**config.mk**
```make
export PLATFORM = asap7
export DESIGN_NAME = msk_rnd_source_hpc2
export DESIGN_NICKNAME = d
export VERILOG_FILES = /design/src/rtl/msk_rnd_pkg.sv /design/src/rtl/msk_lfsr31_lane.sv /design/src/rtl/msk_rnd_source_hpc2.sv
export SDC_FILE = /design/constraint.sdc
export NUM_CORES = 1
export LEC_CHECK = 0
export ABC_AREA = 1
export BUFFER_PORTS_ARGS = -buffer_cell BUFx2_ASAP7_75t_R
export CELL_PAD_IN_SITES_DETAIL_PLACEMENT = 0
export CELL_PAD_IN_SITES_GLOBAL_PLACEMENT = 1
export CORE_AREA = 1 1 9.1 10.1
export CORNER = BC
export DETAILED_ROUTE_END_ITERATION = 12
export DIE_AREA = 0 0 10.1 11.1
export MAX_ROUTING_LAYER = M5
export PLACE_DENSITY_LB_ADDON = 0.1
export REMOVE_ABC_BUFFERS = 1
export SLEW_MARGIN = 20
export SYNTH_ARGS = -nofsm -noshare
export SYNTH_HDL_FRONTEND = slang
export SYNTH_SLANG_ARGS = --single-unit
```
**constraint.sdc**
```tcl
# times in ps, capacitances in fF
create_clock -name clk -period 257 [get_ports clk]
set_input_delay 38.55 -clock clk [delete_from_list [all_inputs] [get_ports clk]]
set_output_delay 38.55 -clock clk [all_outputs]
set_load 2 [all_outputs]
```
**src/rtl/msk_rnd_pkg.sv**
```systemverilog
// Shared constants for the HPC2 randomness source: share count, LFSR taps,
// controller state encoding and the HPC2 random-bit count.
package msk_rnd_pkg;

  localparam int DEFAULTSHARES = 2;

  // x^31 + x^28 + 1: feedback taps are state bits 30 and 27
  localparam int LFSR_LEN    = 31;
  localparam int LFSR_TAP_HI = 31;
  localparam int LFSR_TAP_LO = 28;

  localparam logic [1:0] ST_IDLE = 2'd0;
  localparam logic [1:0] ST_SEED = 2'd1;
  localparam logic [1:0] ST_WARM = 2'd2;
  localparam logic [1:0] ST_RUN  = 2'd3;

  // Same definition the HPC2 gadgets use for their rnd port width.
  function automatic int hpc2rnd_of(input int shares);
    return shares * (shares - 1) / 2;
  endfunction

endpackage

```
**src/rtl/msk_lfsr31_lane.sv**
```systemverilog
// One 31-bit Fibonacci LFSR lane with load, step and hold; the MSB is the output bit.
module msk_lfsr31_lane
  import msk_rnd_pkg::*;
(
  input  logic                clk,
  input  logic                rst_n,
  input  logic                load_en,
  input  logic                step_en,
  input  logic [LFSR_LEN-1:0] load_val,
  output logic                rnd_bit
);

  logic [LFSR_LEN-1:0] lfsr_q, lfsr_d;
  logic                feedback;

  assign feedback = lfsr_q[LFSR_TAP_HI-1] ^ lfsr_q[LFSR_TAP_LO-1];

  always_comb begin
    lfsr_d = lfsr_q;
    if (load_en) begin
      // all-zero is the lock-up state of this LFSR, so it is never loaded
      lfsr_d = (load_val == '0) ? LFSR_LEN'(1) : load_val;
    end else if (step_en) begin
      lfsr_d = {lfsr_q[LFSR_LEN-2:0], feedback};
    end
  end

  always_ff @(posedge clk or negedge rst_n) begin
    if (!rst_n) begin
      lfsr_q <= LFSR_LEN'(1);
    end else begin
      lfsr_q <= lfsr_d;
    end
  end

  assign rnd_bit = lfsr_q[LFSR_LEN-1];

endmodule

```
**src/rtl/msk_rnd_source_hpc2.sv**
```systemverilog
// Randomness source for HPC2 gadget arrays: serially seeded LFSR lanes,
// warm-up after each seed, then one fresh word per consumed cycle.
module msk_rnd_source_hpc2
  import msk_rnd_pkg::*;
#(
  parameter  int d       = DEFAULTSHARES,
  parameter  int WARMUP  = 64,
  localparam int HPC2RND = hpc2rnd_of(d)
) (
  input  logic               clk,
  input  logic               rst_n,
  input  logic [31:0]        seed_in,
  input  logic               seed_valid,
  output logic               seed_ready,
  output logic [HPC2RND-1:0] rnd_out,
  output logic               rnd_valid,
  input  logic               rnd_ready,
  output logic               busy
);

  localparam int CNT_W  = (HPC2RND > 1) ? $clog2(HPC2RND + 1) : 1;
  localparam int WARM_W = $clog2(WARMUP + 1);

  logic [1:0]         state_q, state_d;
  logic [CNT_W-1:0]   cnt_q, cnt_d;
  logic [WARM_W-1:0]  warm_q, warm_d;
  logic               seed_fire;
  logic               step_en;
  logic [HPC2RND-1:0] load_en;

  // Outputs decode state only, so no input reaches an output combinationally.
  assign seed_ready = (state_q != ST_WARM);
  assign rnd_valid  = (state_q == ST_RUN);
  assign busy       = (state_q == ST_SEED) || (state_q == ST_WARM);
  assign seed_fire  = seed_valid && seed_ready;

  // A reseed beat in RUN overwrites lane 0, so that cycle never steps.
  assign step_en = (state_q == ST_WARM) ||
                   ((state_q == ST_RUN) && rnd_ready && !seed_fire);

  always_comb begin
    state_d = state_q;
    cnt_d   = cnt_q;
    warm_d  = warm_q;
    case (state_q)
      ST_IDLE, ST_RUN: begin
        if (seed_fire) begin
          if (HPC2RND == 1) begin
            state_d = ST_WARM;
            warm_d  = '0;
          end else begin
            state_d = ST_SEED;
            cnt_d   = CNT_W'(1);
          end
        end
      end
      ST_SEED: begin
        if (seed_fire) begin
          if (cnt_q == CNT_W'(HPC2RND - 1)) begin
            state_d = ST_WARM;
            cnt_d   = '0;
            warm_d  = '0;
          end else begin
            cnt_d = cnt_q + CNT_W'(1);
          end
        end
      end
      default: begin
        if (warm_q == WARM_W'(WARMUP - 1)) begin
          state_d = ST_RUN;
          warm_d  = '0;
        end else begin
          warm_d = warm_q + WARM_W'(1);
        end
      end
    endcase
  end

  always_ff @(posedge clk or negedge rst_n) begin
    if (!rst_n) begin
      state_q <= ST_IDLE;
      cnt_q   <= '0;
      warm_q  <= '0;
    end else begin
      state_q <= state_d;
      cnt_q   <= cnt_d;
      warm_q  <= warm_d;
    end
  end

  generate
    for (genvar gi = 0; gi < HPC2RND; gi++) begin : g_lane
      // Lane 0 is loaded by the first beat (from IDLE or RUN), others by the lane counter.
      assign load_en[gi] = seed_fire &&
          (((gi == 0) && ((state_q == ST_IDLE) || (state_q == ST_RUN))) ||
           ((state_q == ST_SEED) && (cnt_q == CNT_W'(gi))));

      msk_lfsr31_lane u_lane (
        .clk      (clk),
        .rst_n    (rst_n),
        .load_en  (load_en[gi]),
        .step_en  (step_en),
        .load_val (seed_in[LFSR_LEN-1:0]),
        .rnd_bit  (rnd_out[gi])
      );
    end
  endgenerate

endmodule
```
==> summary.md, run 1 <==
| Metric | Value |
|---|---|
| Post-synth top area share | `44.2%` |
| Top-count cell post-synth | `NOR2x1` |
| Syn Inst Count | `250` |
| Vias in the first global route | `2112` |
| DR vias | `2213` |
| Critical Path Start | `state_q[0]` |
| DRC errors left | `0` |
| Die ar. | `112 µm²` |
| Cell mode on critical path | `NOR2x2` |
| R2r startpoint | `state_q[0]` |
| GRT overflow | `0` |
| Status | `finished clean` |
| Max Buffers Root-to-Sink | `2` |
| Die Y | `11.1 µm` |
| Max-Cap Viols | `0` |
| Pre-CTS setup slack | `63.8 ps` |
| Clk root buf | `BUFx2` |
| Num Clock Sinks | `40` |
| RSZ-0062 raised after global routing | `no` |
| Largest area contributor in the netlist | `DFFASRHQNx1` |
| Clk Latency, worst-skew pair | `39 ps` |
| Synth area leaders | `DFFASRHQNx1 (44%), NOR2x1 (21%), AO21x1 (13%), NAND2x1 (3.8%), AO21x2 (3.0%)` |
| Setup-failing EPs final | `0` |
| NumNets Final | `363` |
| Fin crit period | `201 ps` |
| Number of synthesized register bits | `40` |
| IO Pins | `40` |
| CP Cell Sequence | `INVx2 > NOR2x2 > NOR2x2 > BUFx6f > NOR2x1 > AO21x1 > AO21x2` |
| Share of post-route cells with drive strength above 1 | `24.7%` |
| WL/cell | `1.35 µm` |
| Port Buffers | `38` |
| Area of the multi-input gates | `16.9 µm²` |
| Cell leakage power | `18.1 nW` |
| Dpl cells | `386` |
| Post-CTS Hold Fix Bufs | `0` |
| Hold crit path type | `input pin to async pin` |
| Max Fanout on Critical Path | `20` |
| Core Footprint | `71.7 µm²` |
| Post-synth top cells | `NOR2x1 (84), AO21x1 (51), DFFASRHQNx1 (40), NAND2x1 (15), AO21x2 (10)` |
| Post-CTS setup buffers | `0` |
| Hold Slack | `11.2 ps` |
| Tightest Pin Transition | `102 ps` |
| Initial DRC Count | `35` |
| Max Slew Vio Count | `0` |
| Area growth syn-to-layout | `18.0%` |
| Data arrival time of the worst path | `237 ps` |
| Netlist Area Pre-Place | `34.3 µm²` |
| Row count | `33` |
| Fmax | `4980 MHz` |
| CTS tree | `built` |
| Syn. warnings | `1` |
| Worst vdd ir | `4000 µV` |
| CTS H-tree lvls | `2` |
| Fin Clk Skew | `3.52 ps` |
| Drt via density | `5.62` |
| Relative slew slack | `68.2%` |
| Critical path's slowest cell | `DFFASRHQNx1` |
| Routed WL | `533 µm` |
| CTS buffer count | `5` |
| Bufs and invs on worst path | `2` |
| GPL Wtd Cong | `0.567` |
| Clock transition at path regs | `27 ps` |
| Fin Setup TNS | `0 ps` |
| Critical Path Max Stage Delay | `55 ps` |
| Gr usage total | `7.98%` |
| Register area | `15.2 µm²` |
| Family with the most delay on the worst path | `simple AND/OR/NAND/NOR gates` |
| ANT cells | `0` |
| Die width | `10.1 µm` |
| Startpoint Class | `flop` |
| Hpwl dp | `391 µm` |
| First-pass GRT wire length | `894 µm` |
| Initial core utilization | `47.9%` |
| Final hold viol count | `0` |
| Critical path type | `flop to flop` |
| Pre-Repair DR Iteration Count | `2` |
| Worst Setup End Kind | `flop` |
| Final core occ | `56.5%` |
| Pwr dens | `27400 mW/mm²` |
| Largest net degree at the start of global routing | `32` |
| WP data required | `293 ps` |
| Top FF cell, synth | `DFFASRHQNx1` |
| Sequential element share of the synthesized area | `44.2%` |
| Fill count | `428` |
| Final WS setup | `56.3 ps` |
| Asr flop ratio synth | `100%` |
| Syn Area/Cell | `0.137 µm²` |
| Synth cell types | `26` |
| Post-CTS sizing | `0` |
| Antenna Violating Nets Remaining | `0` |
| Non-Filler Instances | `394` |
| Period utilization | `78.1%` |
## report_power, final
part | total, W | switching [W] | internal [W]
clock network | 0.000128 | 0.0000742 | 0.0000536
logic | 0.000476 | 0.000202 | 0.000274
registers | 0.000506 | 0.000103 | 0.000402
## stage by stage
| step | cell area, µm² | total power [W] |
|---|---|---|
| after floorplan | 34.4 | 0.000922 |
| after global placement | 39.8 | 0.000985 |
| after detailed placement | 39.8 | 0.000988 |
| after CTS | 40.5 | 0.00112 |
| after global routing | 40.5 | 0.00115 |
| final | 40.5 | 0.00111 |
## worst reg2reg max path, stage delays in order (launching register included)
cell and delay [ps]:
DFFASRHQNx1 55, INVx2 15, NOR2x2 17, NOR2x2 34
BUFx6f 29, NOR2x1 14, AO21x1 17, AO21x2 17
## sequential cells by signal, indices dropped and copies added (netlist names)
signal	flops
g_lane.u_lane.lfsr_q	31
warm_q	7
state_q	2
## final timing paths
kind | to | slack [ps] | depth (start not counted)
max | g_lane[0].u_lane.lfsr_q[14] | 56 | 7
min | g_lane[0].u_lane.lfsr_q[24] | 11 | 1
max reg2reg | g_lane[0].u_lane.lfsr_q[14] | 56 | 7
min reg2reg | state_q[0] | 47 | 2
max in group asynchronous | g_lane[0].u_lane.lfsr_q[1] | 187 | 2
min in group clk | state_q[1] | 14 | 3
## routing by layer
layer | wire, µm | vias up | track usage, %
M7 | 0 | - | -
M6 | 0 | 0 | -
M5 | 22 | 0 | 2.11
M4 | 32 | 28 | 1.67
M3 | 238 | 92 | 11.5
M2 | 240 | 1180 | 14.8
M1 | - | 913 | -
## logic make-up after synthesis
family	Yosys count	share of synthesized area (%)
AOI/OAI and AO/OA	71	19.3
and+or+nand+nor	111	29.0
xor gates and xnor gates	2	0.935
DFF	40	44.2
buffers and inverters	25	6.46
other	1	0.127
## cell usage in the layout, fill, tap and decap left out
cell,n
AND2x2,6
AO21x1,51
AO21x2,10
AO32x1,2
AOI21x1,2
BUFx2,45
BUFx3,3
BUFx6f,3
BUFx8,1
DFFASRHQNx1,40
INVx1,9
INVx2,1
INVx3,1
INVx4,1
NAND2x1,15
NOR2x1,84
NOR2x2,3
NOR3x1,1
OA21x2,3
OAI21x1,3
OR2x2,2
TIEHIx1,40
XNOR2x2,1
XOR2x2,1
## cell type report
cell class,count,share of cell area (%)
clock buffer,8,1.69
inverter,12,1.51
multi-input combinational,184,41.7
sequential,40,37.5
tap,66,4.75
tie,40,4.32
timing repair buffer,44,8.57
(Power assumes the default switching activity.)
==> inputs of run 2 (changes only) <==
--- a/config.mk
+++ b/config.mk
@@ -9,10 +9,10 @@
 export BUFFER_PORTS_ARGS = -buffer_cell BUFx2_ASAP7_75t_R
 export CELL_PAD_IN_SITES_DETAIL_PLACEMENT = 0
 export CELL_PAD_IN_SITES_GLOBAL_PLACEMENT = 1
-export CORE_AREA = 1 1 9.1 10.1
+export CORE_AREA = 1 1 9.9 10.9
 export CORNER = BC
 export DETAILED_ROUTE_END_ITERATION = 12
-export DIE_AREA = 0 0 10.1 11.1
+export DIE_AREA = 0 0 10.9 11.9
 export MAX_ROUTING_LAYER = M5
 export PLACE_DENSITY_LB_ADDON = 0.1
 export REMOVE_ABC_BUFFERS = 1
==> constraint.sdc (replaced) <==
# times in ps, capacitances in fF
create_clock -name clk -period 180 [get_ports clk]
set_input_delay 27 -clock clk [delete_from_list [all_inputs] [get_ports clk]]
set_output_delay 27 -clock clk [all_outputs]
set_load 2 [all_outputs]
==> summary.md, run 2 (synthesized netlist as in run 1, its figures left out) <==
| Metric | Value |
|---|---|
| Data arrival time of the worst path | `148 ps` |
| Max Slew Vio Count | `0` |
| GPL Wtd Cong | `0.528` |
| CTS tree | `built` |
| Largest net degree at the start of global routing | `31` |
| Hpwl dp | `410 µm` |
| Fin crit period | `175 ps` |
| Dpl cells | `397` |
| Period utilization | `97.2%` |
| Sequential Power Share | `44.1%` |
| Non-Filler Instances | `408` |
| WL/cell | `1.36 µm` |
| Max Buffers Root-to-Sink | `2` |
| Worst r2r path cells | `7` |
| Row count | `36` |
| First-pass GRT wire length | `958 µm` |
| WP data required | `153 ps` |
| Startpoint Class | `flop` |
| Die Y | `11.9 µm` |
| Vias in the first global route | `2184` |
| Tightest Pin Transition | `89.1 ps` |
| Clock power frac | `12.5%` |
| M3 wire len | `249 µm` |
| Port Buffers | `38` |
| Clk root buf | `BUFx2` |
| WHS Path Cells | `3` |
| Wl on M2 | `256 µm` |
| Largest regs | `g_lane.u_lane.lfsr_q (31), warm_q (7), state_q (2)` |
| Final core occ | `48.3%` |
| Drt via density | `5.46` |
| DRC errors left | `0` |
| Hold crit path type | `input pin to flop` |
| Max-Cap Viols | `0` |
| Setup-failing EPs final | `0` |
| CTS H-tree lvls | `2` |
| Fin Clk Skew | `3.92 ps` |
| Fmax | `5720 MHz` |
| Routed WL | `554 µm` |
| Net switching power | `0.000549 W` |
| Num Clock Sinks | `40` |
| ANT cells | `0` |
| Initial DRC Count | `74` |
| NumNets Final | `371` |
| Worst vdd ir | `6020 µV` |
| Largest Register | `g_lane.u_lane.lfsr_q` |
| Status | `finished clean` |
| Hold Slack | `1.77 ps` |
| Share of post-route cells with drive strength above 1 | `26.5%` |
| GRT overflow | `0` |
| Initial core utilization | `39.9%` |
| Area growth syn-to-layout | `21.2%` |
| Cell leakage power | `19.3 nW` |
| Commonest non-fill, non-tap cell in the layout | `NOR2x1` |
| Pwr dens | `39000 mW/mm²` |
| Final hold viol count | `0` |
| Antenna Violating Nets Remaining | `0` |
| Internal power | `0.00107 W` |
| Critical path type | `flop to output pin` |
| IO Pins | `40` |
| Max Fanout on Critical Path | `3` |
| Clock transition at path regs | `26 ps` |
| DR vias | `2227` |
| Combinational cell fraction of total power | `43.3%` |
| Gr usage total | `7.37%` |
| M4 WL | `22 µm` |
| Clk Latency, worst-skew pair | `40 ps` |
| Relative slew slack | `72.1%` |
| Die ar. | `130 µm²` |
| CTS buffer count | `5` |
| Sw frac | `33.8%` |
| Core Footprint | `86.1 µm²` |
| Worst Setup End Kind | `output pin` |
| Fill count | `516` |
| Largest register FFs | `31` |
| Die width | `10.9 µm` |
| Commonest non-fill, non-tap cells in the layout | `NOR2x1 (84), AO21x1 (51), BUFx2 (43)` |
| Pre-Repair DR Iteration Count | `2` |
| RSZ-0062 raised after global routing | `yes` |
## run 2: per-stage QoR
step	worst slack, ps	cell area, µm²	TNS, ps	power [W]
after floorplan	-63.9	34.4	-1348	0.00132
after global placement	9.51	40.5	0	0.00142
after detailed placement	11.3	40.5	0	0.00143
after CTS	0.933	41.3	0	0.00163
after global routing	-0.910	41.6	-1.24	0.00168
final	5.07	41.6	0	0.00162
## run 2: layout make-up
class                   count  area, µm²  area share, %
well taps                  72       2.10           5.05
flip-flops and latches     40       15.2           36.5
inverters                  12      0.612           1.47
clock inverters             1     0.0729          0.175
clock buffers               7      0.714           1.72
tie cells                  40       1.75           4.21
repair buffers             52       4.29           10.3
multi-input cells         184       16.9           40.6
## run 2: power groups by stage
stage | logic [W] | registers, W | clock network (W)
after floorplan | 0.000597 | 0.000720 | 0
after global placement | 0.000696 | 0.000728 | 0
after detailed placement | 0.000698 | 0.000727 | 0
after CTS | 0.000701 | 0.000718 | 0.000210
after global routing | 0.000740 | 0.000728 | 0.000216
final | 0.000703 | 0.000716 | 0.000203
## run 2: final timing paths
path	start	end	slack, ps
max in group asynchronous	rst_n	warm_q[3]	120
min in group asynchronous	rst_n	g_lane[0].u_lane.lfsr_q[5]	7
max reg2reg	state_q[0]	g_lane[0].u_lane.lfsr_q[17]	5
max	state_q[1]	busy	5
min reg2reg	warm_q[6]	state_q[0]	47
min	seed_valid	state_q[1]	2
## run 2: timing repair
action,in CTS,in global routing
resized for setup,0,2
hold buffers,1,0
endpoints found under the hold margin,23,0
setup endpoints to repair,0,2
setup buffers,0,2
## run 2: critical path, cell delays in order, from the launching register on
cell and delay (ps):
DFFASRHQNx1 52, BUFx3 20, XOR2x2 23, BUFx3 13
## run 2: routing by layer
layer  GRT usage (%)  vias up  share of wire, %
M1                 -      929                 -
M2              13.6     1207                46
M3              10.7       67                45
M4              1.53       24               4.0
M5              1.98        0               4.3
M6                 -        0                 0
M7                 -        -                 0
